**config.mk**
```make
export PLATFORM = ihp-sg13g2
export DESIGN_NAME = msgpass_buff_rd_ctrl
export DESIGN_NICKNAME = d
export VERILOG_FILES = /design/src/rtl/msgPass_config_pkg.sv /design/src/rtl/msgpass_rd_skid_fifo.sv /design/src/rtl/msgpass_buff_rd_ctrl.sv
export SDC_FILE = /design/constraint.sdc
export NUM_CORES = 1
export LEC_CHECK = 0
export BUFFER_PORTS_ARGS = -buffer_cell sg13g2_buf_2
export CAP_MARGIN = 20
export CORE_MARGIN = 25
export CORE_UTILIZATION = 57
export CTS_CLUSTER_SIZE = 7
export DETAILED_ROUTE_END_ITERATION = 8
export PLACE_DENSITY_LB_ADDON = 0.08
export REMOVE_ABC_BUFFERS = 1
export SYNTH_ARGS = -nofsm -noshare
export SYNTH_HDL_FRONTEND = slang
export SYNTH_HIERARCHICAL = 1
export SYNTH_SLANG_ARGS = --single-unit
```
**constraint.sdc**
```tcl
create_clock -name sys_clk -period 1.7 [get_ports sys_clk]
set_input_delay 0.34 -clock sys_clk [delete_from_list [all_inputs] [get_ports sys_clk]]
set_output_delay 0.34 -clock sys_clk [all_outputs]
set_load 0.005 [all_outputs]
```
**src/rtl/msgPass_config_pkg.sv**
```systemverilog
// Shared widths, enums and constants for the message-passing buffer.
package msgPass_config_pkg;

    localparam int MSGPASS_BUFF_ADDR_WIDTH  = 7;
    localparam int MSGPASS_BUFF_RDATA_WIDTH = 10;
    localparam int INCREMENT_SRC_SEL_WIDTH  = 2;
    localparam int MSGPASS_RD_FIFO_DEPTH    = 2;

    typedef enum logic [1:0] {
        STEP_INC1   = 2'd0,
        STEP_STRIDE = 2'd1,
        STEP_HOLD   = 2'd2,
        STEP_RSVD   = 2'd3
    } step_sel_t;

    typedef enum logic [1:0] {
        RD_IDLE  = 2'd0,
        RD_RUN   = 2'd1,
        RD_DRAIN = 2'd2,
        RD_DONE  = 2'd3
    } rd_state_t;

endpackage

```
**src/rtl/msgpass_rd_skid_fifo.sv**
```systemverilog
// Two-entry FIFO for {last,data} words; the head entry is a flop and
// drives the stream directly, so there is no combinational bypass.
module msgpass_rd_skid_fifo #(
    parameter int W = 11
) (
    input  logic         clk,
    input  logic         rst,
    input  logic         wr_en,
    input  logic [W-1:0] wr_data,
    input  logic         rd_ready,
    output logic         rd_valid,
    output logic [W-1:0] rd_data,
    output logic [1:0]   count
);

    logic [W-1:0] head_q, head_d;
    logic [W-1:0] tail_q, tail_d;
    logic [1:0]   cnt_q, cnt_d;
    logic         pop;

    assign pop = (cnt_q != 2'd0) && rd_ready;

    always_comb begin
        head_d = head_q;
        tail_d = tail_q;
        cnt_d  = cnt_q;
        unique case (cnt_q)
            2'd0: begin
                if (wr_en) begin
                    head_d = wr_data;
                    cnt_d  = 2'd1;
                end
            end
            2'd1: begin
                if (pop && wr_en) begin
                    head_d = wr_data;
                end else if (pop) begin
                    cnt_d = 2'd0;
                end else if (wr_en) begin
                    tail_d = wr_data;
                    cnt_d  = 2'd2;
                end
            end
            2'd2: begin
                if (pop) begin
                    head_d = tail_q;
                    if (wr_en) tail_d = wr_data;
                    else cnt_d = 2'd1;
                end
            end
            default: cnt_d = 2'd0;
        endcase
    end

    always_ff @(posedge clk) begin
        if (rst) begin
            head_q <= '0;
            tail_q <= '0;
            cnt_q  <= 2'd0;
        end else begin
            head_q <= head_d;
            tail_q <= tail_d;
            cnt_q  <= cnt_d;
        end
    end

    assign rd_valid = (cnt_q != 2'd0);
    assign rd_data  = head_q;
    assign count    = cnt_q;

endmodule

```
**src/rtl/msgpass_buff_rd_ctrl.sv**
```systemverilog
// Read-side buffer controller: credit-gated address issue into a 2-entry
// output FIFO. Protocol checking is enabled by MSGPASS_RD_PROTOCOL_CHK_EN.
module msgpass_buff_rd_ctrl
    import msgPass_config_pkg::*;
#(
    parameter int ADDR_W = MSGPASS_BUFF_ADDR_WIDTH,
    parameter int DATA_W = MSGPASS_BUFF_RDATA_WIDTH,
    parameter int SEL_W  = INCREMENT_SRC_SEL_WIDTH
) (
    input  logic              sys_clk,
    input  logic              rst,
    input  logic              layer_start,
    input  logic [ADDR_W-1:0] base_addr,
    input  logic [ADDR_W:0]   layer_len,
    input  logic [SEL_W-1:0]  step_sel,
    input  logic [ADDR_W-1:0] stride,
    input  logic              wr_commit,
    output logic              rd_en,
    output logic [ADDR_W-1:0] rd_addr,
    input  logic [DATA_W-1:0] rd_data,
    output logic              out_valid,
    output logic [DATA_W-1:0] out_data,
    output logic              out_last,
    input  logic              out_ready,
    output logic              busy,
    output logic              done,
    output logic              err
);

    localparam int CNT_W = ADDR_W + 1;
    localparam int DEPTH = 2 ** ADDR_W;
    localparam logic [CNT_W-1:0] DEPTH_C = CNT_W'(DEPTH);

    rd_state_t         state_q, state_d;
    logic [ADDR_W-1:0] addr_q, addr_d;
    logic [ADDR_W-1:0] step_q, step_d;
    logic [CNT_W-1:0]  rem_q, rem_d;
    logic [CNT_W-1:0]  credit_q, credit_d;
    logic              infl_q, infl_d;
    logic              infl_last_q, infl_last_d;

    logic              start_ok;
    logic              rd_en_c;
    logic              pop;
    logic [1:0]        occ;
    logic              fifo_valid;
    logic [DATA_W:0]   fifo_word;
    logic [1:0]        fifo_count;

    function automatic logic [ADDR_W-1:0] step_amt(
        input logic [SEL_W-1:0]  sel,
        input logic [ADDR_W-1:0] strd
    );
        unique case (step_sel_t'(sel))
            STEP_STRIDE: step_amt = strd;
            STEP_HOLD:   step_amt = '0;
            default:     step_amt = ADDR_W'(1);
        endcase
    endfunction

    assign start_ok = layer_start && (state_q == RD_IDLE);
    assign pop      = fifo_valid && out_ready;

    // Occupancy after this cycle's pop lets a read issue every cycle.
    assign occ = fifo_count + 2'(infl_q) - 2'(pop);

    assign rd_en_c = (state_q == RD_RUN) && (rem_q != '0)
                  && (credit_q != '0)
                  && (occ < 2'(MSGPASS_RD_FIFO_DEPTH));

    always_ff @(posedge sys_clk) begin
        if (rst) begin
            state_q     <= RD_IDLE;
            addr_q      <= '0;
            step_q      <= '0;
            rem_q       <= '0;
            credit_q    <= '0;
            infl_q      <= 1'b0;
            infl_last_q <= 1'b0;
        end else begin
            state_q     <= state_d;
            addr_q      <= addr_d;
            step_q      <= step_d;
            rem_q       <= rem_d;
            credit_q    <= credit_d;
            infl_q      <= infl_d;
            infl_last_q <= infl_last_d;
        end
    end

    always_comb begin
        state_d = state_q;
        unique case (state_q)
            RD_IDLE: begin
                if (layer_start)
                    state_d = (layer_len == '0) ? RD_DONE : RD_RUN;
            end
            RD_RUN:   if (rem_q == '0) state_d = RD_DRAIN;
            RD_DRAIN: if (pop && fifo_word[DATA_W]) state_d = RD_DONE;
            RD_DONE:  state_d = RD_IDLE;
            default:  state_d = RD_IDLE;
        endcase
    end

    always_comb begin
        addr_d = addr_q;
        step_d = step_q;
        rem_d  = rem_q;
        if (start_ok) begin
            addr_d = base_addr;
            rem_d  = layer_len;
            step_d = step_amt(step_sel, stride);
        end else if (rd_en_c) begin
            addr_d = addr_q + step_q;
            rem_d  = rem_q - CNT_W'(1);
        end
        credit_d = credit_q;
        if (wr_commit && !rd_en_c && (credit_q != DEPTH_C))
            credit_d = credit_q + CNT_W'(1);
        else if (rd_en_c && !wr_commit)
            credit_d = credit_q - CNT_W'(1);
        infl_d      = rd_en_c;
        infl_last_d = rd_en_c && (rem_q == CNT_W'(1));
    end

    always_comb begin
        rd_en     = rd_en_c;
        rd_addr   = addr_q;
        busy      = (state_q == RD_RUN) || (state_q == RD_DRAIN);
        done      = (state_q == RD_DONE);
        out_valid = fifo_valid;
        out_last  = fifo_word[DATA_W];
        out_data  = fifo_word[DATA_W-1:0];
    end

    msgpass_rd_skid_fifo #(
        .W(DATA_W + 1)
    ) u_fifo (
        .clk      (sys_clk),
        .rst      (rst),
        .wr_en    (infl_q),
        .wr_data  ({infl_last_q, rd_data}),
        .rd_ready (out_ready),
        .rd_valid (fifo_valid),
        .rd_data  (fifo_word),
        .count    (fifo_count)
    );

`ifdef MSGPASS_RD_PROTOCOL_CHK_EN
    logic err_q, err_d;

    always_comb begin
        err_d = err_q
             || (layer_start && busy)
             || (wr_commit && (credit_q == DEPTH_C))
             || (layer_start && (layer_len > DEPTH_C));
    end

    always_ff @(posedge sys_clk) begin
        if (rst) err_q <= 1'b0;
        else     err_q <= err_d;
    end

    assign err = err_q;
`else
    assign err = 1'b0;
`endif

endmodule

```
## Word level (Yosys, flattened, before mapping)

Index checks and enable logic that the tools add are counted.

- Logic and storage cells: 93
- Flip-flop bits (word level): 58
- Bits of input ports: 39
- Output and inout port bits: 23

- $lt $le $gt $ge: 1
- Mux-type cells: 28
- Add/sub/neg operators: 6
- Reduce and logical (&&, ||, !) cells: 29
- Equality and inequality tests: 19

Operator list:

| kind | count |
|---|---|
| $mux W11 | 7 |
| $pmux W11 S3 | 1 |
| $mux W8 | 4 |
| $pmux W11 S2 | 1 |
| $mux W2 | 10 |
| $logic_not A8 Y1 | 2 |
| $reduce_bool A8 Y1 | 2 |
| $sub A8 B1 Y8 const B | 2 |
| $mux W7 | 2 |
| $ne A2 B2 Y1 const B | 7 |
| $pmux W7 S2 | 1 |
| $logic_and A1 B1 Y1 | 11 |
| $add A8 B1 Y8 const B | 1 |
| $eq A2 B2 Y1 const B | 4 |
| $eq A8 B1 Y1 const B | 1 |
| $ne A8 B8 Y1 const B | 1 |
| $pmux W2 S4 | 1 |
| $reduce_and A4 Y1 | 2 |
| $reduce_bool A2 Y1 | 4 |
| $add A7 B7 Y7 | 1 |
| $eq A2 B1 Y1 const B | 3 |
| $pmux W2 S3 | 1 |
| $reduce_and A5 Y1 | 1 |
| $logic_not A2 Y1 | 2 |
| other kinds (9) | 11 |

## Depth between registers and ports, before layout

Gate-level depths: netlist of run 1.

- Depth after elaboration: 9
- Gate-level depth with buffers: 10
- Mapped depth without buffers: 9

## Hierarchy

Netlist of run 1, hierarchy kept.

Modules (own cells, without submodules):

| module | seq. area each (µm²) | cells an instance | area an instance (µm²) | instances |
|---|---|---|---|---|
| msgpass_buff_rd_ctrl | 1665.6 | 276 | 4064.0 | 1 |
| msgpass_rd_skid_fifo | 1175.7 | 132 | 2345.9 | 1 |

## Least setup slack after synthesis of run 1

Ideal clock, no wire load.

- Path type: register -> register
- Start point: register u_fifo.cnt_q[1], in the netlist u_fifo/count[1]
- End point: register credit_q[5]
- Cell stages (with the launch flop): 10
- Data required time: 1.578 ns
- Arrival time: 1.451 ns
- Buffers on the path: 1
- Setup time: 0.122 ns
- Setup slack: 0.127 ns
- Cell sequence: dfrbpq_1 > or2_1 > nand2_2 > mux2_1 > xnor2_1 > or3_1 > buf_2 > and2_1 > mux2_1 > mux2_1

- Cells in the longest elaborated chain, start to end: 9

Ends and longest elaborated chain:

| what | line | source |
|---|---|---|
| start, declared | msgpass_rd_skid_fifo.sv:18 | `logic [1:0] cnt_q, cnt_d;` |
| start signal, assigned | msgpass_rd_skid_fifo.sv:63 | `cnt_q <= cnt_d;` |
| $reduce_bool A2 Y1 (*) | msgpass_rd_skid_fifo.sv:67 | `assign rd_valid = (cnt_q != 2'd0);` |
| via out_valid | msgpass_buff_rd_ctrl.sv:21 | `output logic out_valid,` |
| $logic_and A1 B1 Y1 (*) | msgpass_buff_rd_ctrl.sv:62 | `assign pop = fifo_valid && out_ready;` |
| $sub A2 B1 Y2 (*) | msgpass_buff_rd_ctrl.sv:65 | `assign occ = fifo_count + 2'(infl_q) - 2'(pop);` |
| $lt A2 B2 Y1 (*) | msgpass_buff_rd_ctrl.sv:69 | `&& (occ < 2'(MSGPASS_RD_FIFO_DEPTH));` |
| $logic_and A1 B1 Y1 (*) | msgpass_buff_rd_ctrl.sv:69 |  |
| $logic_not A1 Y1 | msgpass_buff_rd_ctrl.sv:118 | `if (wr_commit && !rd_en_c && (credit_q != DEPTH_C))` |
| $logic_and A1 B1 Y1 (2 in series) | msgpass_buff_rd_ctrl.sv:118 |  |
| $mux W8 / $reduce_bool A2 Y1 (equally long branches) | -- |  |
| end signal, assigned | msgpass_buff_rd_ctrl.sv:85 | `credit_q <= credit_d;` |
| end, declared | msgpass_buff_rd_ctrl.sv:38 | `logic [CNT_W-1:0] credit_q, credit_d;` |

Mark *: on every way through the listed nets, which the timed path passes. The rest lies on a longest branch.
A chain may end at the register's enable or synchronous reset.

## Worst setup path after layout of run 1

- Start point: register credit_q[1]
- End point: output port rd_en

- Cells in the longest elaborated chain, start to end: 3

Ends and longest elaborated chain:

| what | line | source |
|---|---|---|
| $reduce_bool A8 Y1 | msgpass_buff_rd_ctrl.sv:68 | `&& (credit_q != '0)` |
| $logic_and A1 B1 Y1 | msgpass_buff_rd_ctrl.sv:68 |  |
| $logic_and A1 B1 Y1 | msgpass_buff_rd_ctrl.sv:69 |  |
| end, declared | msgpass_buff_rd_ctrl.sv:18 | `output logic rd_en,` |

Every way passes these cells.

==> results of run 1 <==
==> synthesized netlist by cell type, drive strengths merged (4+ instances only) <==
library cell,number,area [um^2]
and2,6,58.1
nand2b,10,96.2
xor2,5,72.6
nor2,50,363
nand3b,5,63.5
a21oi,32,290
nor4,12,163
dfrbpq,58,2840
and3,8,102
a22oi,10,108
or2,6,54.4
nor2b,36,327
xnor2,9,131
nand2,23,171
a21o,4,50.8
mux2,31,564
buf,20,192
inv,12,67.1
o21ai,18,163
nor3,27,252
nand3,12,109
==> how the worst max path moves through the flow <==
stage                          startpoint           to  slack (ns)  cells past startpoint
after CTS                 u_fifo/count[0]        rd_en       0.002                      7
after global placement          out_ready  credit_q[5]        0.05                      9
final                         credit_q[1]        rd_en        0.04                      6
after floorplan           u_fifo/count[1]  credit_q[5]        0.13                      8
after detailed placement        out_ready  credit_q[5]        0.01                      9
after global routing          credit_q[2]        rd_en       -0.06                      6
==> cell families (layout without fill, tap and decap cells) <==
group,count (synthesis),in the layout,share of synthesized area [%]
AND/OR/NAND/NOR,204,204,29.3
AO/OA/AOI/OAI,66,66,10.0
flip-flops,58,58,44.3
buffers and inverters,32,146,4.05
multiplexers,31,31,8.80
XOR/XNOR,14,14,3.17
other,3,59,0.340
==> layout make-up <==
type | count | area (um^2)
clock inverter | 6 | 32.7
multi-input combinational | 315 | 3320
inverter | 12 | 70.8
fill | 483 | 2710
timing repair buffer | 111 | 976
sequential | 58 | 2850
clock buffer | 17 | 392
tie | 59 | 428
==> where the power goes <==
part / switching, mW / internal, mW
combinational: 0.441 / 0.410
clock: 0.408 / 0.717
sequential: 0.102 / 2.06
total: 0.951 / 3.19
==> through the flow <==
stage	utilization, %	hold WS (ns)	std cells	area [um^2]	power (mW)
after floorplan	-	0.275	444	6620	2.64
after global placement	69.4	0.294	542	7480	2.92
after detailed placement	69.4	0.303	542	7480	2.93
after CTS	73.8	0.174	569	7960	4.10
after global routing	74.8	0.170	578	8070	4.34
final	74.8	0.188	578	8070	4.14
==> routing by layer <==
metal   vias to the layer above  wire length [um]  GRT usage [%]
Metal5                        -                 0              0
Metal4                        0               529          0.303
Metal3                       93              5090           10.6
Metal2                     1369              6640           18.5
Metal1                     1741                 -              -
==> worst reg2reg max path: cells and delay by family (launching register included) <==
| kind | cells | stage delay [ns] |
|---|---|---|
| buffers and inverters | 2 | 0.21 |
| and+or+nand+nor | 4 | 0.55 |
| xor gates and xnor gates | 1 | 0.14 |
| muxes | 3 | 0.43 |
| DFF | 1 | 0.19 |
==> sequential cells by signal, summed over array words and instances (netlist names) <==
name            cells
u_fifo/rd_data     11
u_fifo/tail_q      11
credit_q            8
rem_q               8
rd_addr             7
step_q              7
state_q             2
u_fifo/count        2
infl_last_q         1
infl_q              1
==> repair_timing <==
item | CTS | global route
setup endpoints to repair | 1 | 14
resized for setup | 3 | 9
pin swaps | 5 | 6
setup buffers | 4 | 9
hold buffers | 0 | 0
endpoints found under the hold margin | 0 | 0
cloned | 0 | 0
==> run summary, run 1 <==
### STA
* **post-route fraction of the period consumed by the critical path** 97.8%
* **pins over their fanout limit** 1
* **post-route worst setup slack** 0.0376 ns
* **number of pins exceeding their max-slew limit in the final report** 0
* **minimum clock period** 1.66 ns
* **unrepaired setup endpoints after global routing** yes
* **Final TNS setup** 0 ns
* **Final Hold Vio Count** 0
* **Worst slew margin** 85.4%
* **Setup Skew** 0.00406 ns
* **slew at the pin with the worst max-slew slack** 0.366 ns
* **Fmax achieved** 602 MHz
* **count of endpoints failing setup in the final report** 0

### Global routing
* **wire length of the first global-routing pass** 19.6 mm
* **Global Route Usage Sum** 7.12%
* **via count of the first global-routing pass** 3249
* **number of antenna violations at the first check in global routing** 0
* **largest net degree at the start of global routing** 17
* **GRT Residual Overflow** 0

### Worst setup path
* **maximum cell stage delay along the critical path** 0.25 ns
* **ordered cell list for the critical path** or4_1 > nor4_2 > and2_2 > or3_1 > inv_4 > buf_8
* **cell with the largest stage delay on the worst path** sg13g2_or4_1
* **launching point of the worst reg2reg path** u_fifo/count[1]
* **CP endpoint kind** primary output
* **Worst Setup Start Kind** flip-flop
* **reg2reg setup slack** 0.07 ns
* **delay-heaviest family, CP** simple AND/OR/NAND/NOR gates
* **Crit path required time** 1.36 ns
* **Crit path arrival time** 1.32 ns
* **critical path buffer and inverter count** 2
* **length in cells of the worst reg-to-reg path** 10
* **kind of critical path** reg2out
* **maximum fanout encountered on the critical timing path** 7
* **FF-to-FF End** credit_q[5]

### Logic synthesis
* **flip-flop cell with the highest count after synthesis** sg13g2_dfrbpq_1
* **post-synth cell types** 38
* **area of the mapped netlist** 0.00641 mm^2
* **Post-Syn Instances** 408
* **proportion of synthesized chip area in sequential cells** 44.3%
* **Synth Register Bits** 58
* **number of synthesis warnings** 4
* **average instance area after synthesis** 15.7 um^2

### Route
* **Total Routed Length** 12.3 mm
* **routed length per placed instance** 21.2 um
* **via count** 3203
* **Pre-antenna DRT Iters** 4
* **DRC violation count after routing** 0
* **number of nets with antenna violations after routing** 0
* **Iteration-0 DRC Markers** 276
* **Via-to-Cell Ratio** 5.54

### Worst hold path
* **WHS Path Cells** 3
* **HP Start** base_addr[4]
* **type of the tightest min-delay check** in2reg
* **capture endpoint of the worst hold path** rd_addr[4]

### Layout
* **most frequent standard cell in the layout excluding fill and tap cells** sg13g2_buf_2
* **share of layout cells above drive strength 1** 17.6%
* **post-layout net count** 613
* **antenna diode instance count** 0
* **most used cells in the layout excluding fill and tap cells** 63 x sg13g2_buf_2, 58 x sg13g2_tiehi, 55 x sg13g2_dfrbpq_1
* **layout overhead on the synthesized area** 25.8%

### Clocking
* **Worst-Skew Late Latency** 0.32 ns
* **CTS sink count** 58
* **largest buffer count on any clock path** 2
* **Clk pin slew, worst setup/hold paths** 0.03 ns
* **TritonCTS clock tree** done
* **Clock Root Buffer** sg13g2_buf_4
* **count of H-tree levels built during CTS** 4
* **clock buffer count from CTS** 17

### Run status
* **run status** finished, violations left
* **failing checks** fanout limit

### Floorplan
* **vertical die dimension** 156 um
* **Die Area** 0.0244 mm^2
* **TAP cells** 0
* **number of top-level pins** 62
* **Floorplan Core Area** 0.0108 mm^2
* **cell row count** 27
* **die width** 156 um
* **Initial Util** 59.5%

### Pwr
* **power density cells** 513 mW/mm^2
* **worst vdd ir** 3.81 mV
* **static leakage** 219 nW

### Placed design
* **Routability Congestion** 0.523
* **setup slack at placement** 0.0133 ns
* **half-perimeter wire length of the detailed placement result** 9.39 mm
* **quantity of I/O buffers inserted on ports** 60

### Run
* **number of violations of the max-capacitance limit** 0

(Power assumes the default switching activity.)
==> run 2, diff against run 1 <==
CORE_UTILIZATION = 62   (was 57)
GPL_TIMING_DRIVEN = 0   (was unset)
clock period = 1.92 ns   (was 1.7 ns; I/O delays follow)
==> run 2 against run 1 <==
Effect of this change:
- the run still ends with fanout limit unresolved
- via count up 5.8%
- sequential power is 11% lower
- core utilization increased by 6.4 points
- register-to-register slack improved by 0.03 ns
- critical endpoint unchanged
==> run summary, run 2 (synthesis gave the netlist of run 1 again) <==
### Run status
* **run status** finished, violations left
* **failing checks** fanout limit

### Worst setup path
* **kind of critical path** reg2out
* **cell occurring most often along the worst timing path** sg13g2_buf_8
* **launching point of the worst reg2reg path** u_fifo/count[1]
* **length in cells of the worst reg-to-reg path** 17
* **cell with the largest stage delay on the worst path** sg13g2_dfrbpq_2
* **FF-to-FF End** rd_addr[1]
* **timing startpoint of the critical path** u_fifo/count[1]
* **ordered cell list for the critical path** buf_8 > or2_1 > nand2_2 > mux2_1 > xnor2_1 > buf_4 > or3_2 > inv_4 > buf_8
* **delay-heaviest family, CP** simple AND/OR/NAND/NOR gates
* **Crit path arrival time** 1.49 ns
* **Worst Setup Start Kind** flip-flop
* **maximum cell stage delay along the critical path** 0.20 ns
* **CP endpoint kind** primary output
* **reg2reg setup slack** 0.10 ns
* **Crit path required time** 1.54 ns
* **maximum fanout encountered on the critical timing path** 3
* **critical path buffer and inverter count** 4

### STA
* **unrepaired setup endpoints after global routing** yes
* **Setup Skew** 0.00350 ns
* **Fmax achieved** 534 MHz
* **slew at the pin with the worst max-slew slack** 0.363 ns
* **count of endpoints failing setup in the final report** 0
* **Worst slew margin** 85.5%
* **number of pins exceeding their max-slew limit in the final report** 0
* **post-route worst setup slack** 0.0478 ns
* **minimum clock period** 1.87 ns
* **Final Hold Vio Count** 0
* **post-route fraction of the period consumed by the critical path** 97.5%
* **final hold slack** 0.231 ns
* **pins over their fanout limit** 1

### Layout
* **layout overhead on the synthesized area** 25.5%
* **most frequent standard cell in the layout excluding fill and tap cells** sg13g2_buf_2
* **count of filler cells inserted in the layout** 403
* **antenna diode instance count** 0
* **post-layout net count** 612
* **final design area excluding fillers** 0.00805 mm^2
* **share of layout cells above drive strength 1** 17.0%
* **most used cells in the layout excluding fill and tap cells** 62 x sg13g2_buf_2, 58 x sg13g2_tiehi, 56 x sg13g2_dfrbpq_1

### Global routing
* **wire length of the first global-routing pass** 20.9 mm
* **largest net degree at the start of global routing** 17
* **Global Route Usage Sum** 7.90%
* **number of antenna violations at the first check in global routing** 0
* **via count of the first global-routing pass** 3281
* **GRT Residual Overflow** 0

### Run
* **number of violations of the max-capacitance limit** 0

### Placed design
* **quantity of I/O buffers inserted on ports** 60
* **Placed Area** 0.00739 mm^2
* **setup slack at placement** -0.193 ns
* **Routability Congestion** 0.543
* **half-perimeter wire length of the detailed placement result** 10.3 mm

### Route
* **number of nets with antenna violations after routing** 0
* **Iteration-0 DRC Markers** 344
* **Metal2 routed wirelength after detailed routing** 7.43 mm
* **Metal4 wire length** 769 um
* **Total Routed Length** 13.5 mm
* **DRC violation count after routing** 0
* **Metal3 routed wirelength** 5.29 mm
* **Via-to-Cell Ratio** 5.88
* **via count** 3390
* **Pre-antenna DRT Iters** 4
* **routed length per placed instance** 23.4 um

### Floorplan
* **cell row count** 26
* **Die Area** 0.0230 mm^2
* **TAP cells** 0
* **die width** 152 um
* **number of top-level pins** 62
* **vertical die dimension** 152 um
* **Initial Util** 64.7%
* **Floorplan Core Area** 0.00991 mm^2

### Pwr
* **static leakage** 169 nW
* **power density cells** 453 mW/mm^2
* **worst vdd ir** 5.72 mV
* **total power** 3.64 mW

### Clocking
* **clock buffer count from CTS** 17
* **Worst-Skew Late Latency** 0.33 ns
* **Clk pin slew, worst setup/hold paths** 0.03 ns
* **count of H-tree levels built during CTS** 4
* **TritonCTS clock tree** done
* **CTS sink count** 58
* **largest buffer count on any clock path** 2
* **cts hold-fix bufs** 0
* **Clock Root Buffer** sg13g2_buf_4

### Worst hold path
* **WHS Path Cells** 3
* **type of the tightest min-delay check** in2reg
* **HP Start** base_addr[4]
* **capture endpoint of the worst hold path** rd_addr[4]

## run 2: tightest hold or removal path, stage by stage
cell and delay [ns]:
sg13g2_buf_2 0.06, sg13g2_nand2_1 0.03, sg13g2_a21oi_1 0.05
## run 2: what timing repair did
item | in CTS | in global routing
pin swaps | 2 | 6
setup buffers | 10 | 10
setup endpoints to repair | 7 | 7
gates resized for setup | 7 | 9
## run 2: how the worst max path moves through the flow
stage | end | depth (start not counted) | slack [ns]
after global placement | rd_en | 7 | -0.04
after floorplan | credit_q[5] | 8 | 0.35
after detailed placement | rd_addr[4] | 12 | -0.19
after CTS | rd_en | 9 | 0.007
final | rd_en | 9 | 0.05
after global routing | rd_en | 6 | -0.06
## run 2: area by class of cell
type	count	area (um^2)	area share (%)
multi-input combinational	315	3310	41.1
sequential	58	2840	35.4
timing repair buffer	110	967	12.0
tie	59	428	5.32
clock buffer	17	392	4.87
inverter	12	70.8	0.879
clock inverter	6	32.7	0.406
## run 2: stage by stage
step	TNS [ns]	util (%)	std cells
finish	0	81.2	577
detailed placement	-1.45	74.6	534
CTS	0	79.9	567
floorplan	0	-	444
global route	-0.112	81.2	577
global placement	-0.0449	72.4	504
## run 2: layer usage
metal   global-route usage, %  share of wire (%)
Metal4                  0.232                5.7
Metal5                      0               0.30
Metal3                   10.9                 39
Metal2                   21.7                 55
## run 2: power by group
part,switching (mW),internal (mW),total [mW]
registers,0.0968,1.82,1.92
logic,0.380,0.338,0.718
clock network,0.367,0.635,1.00
total,0.844,2.80,3.64
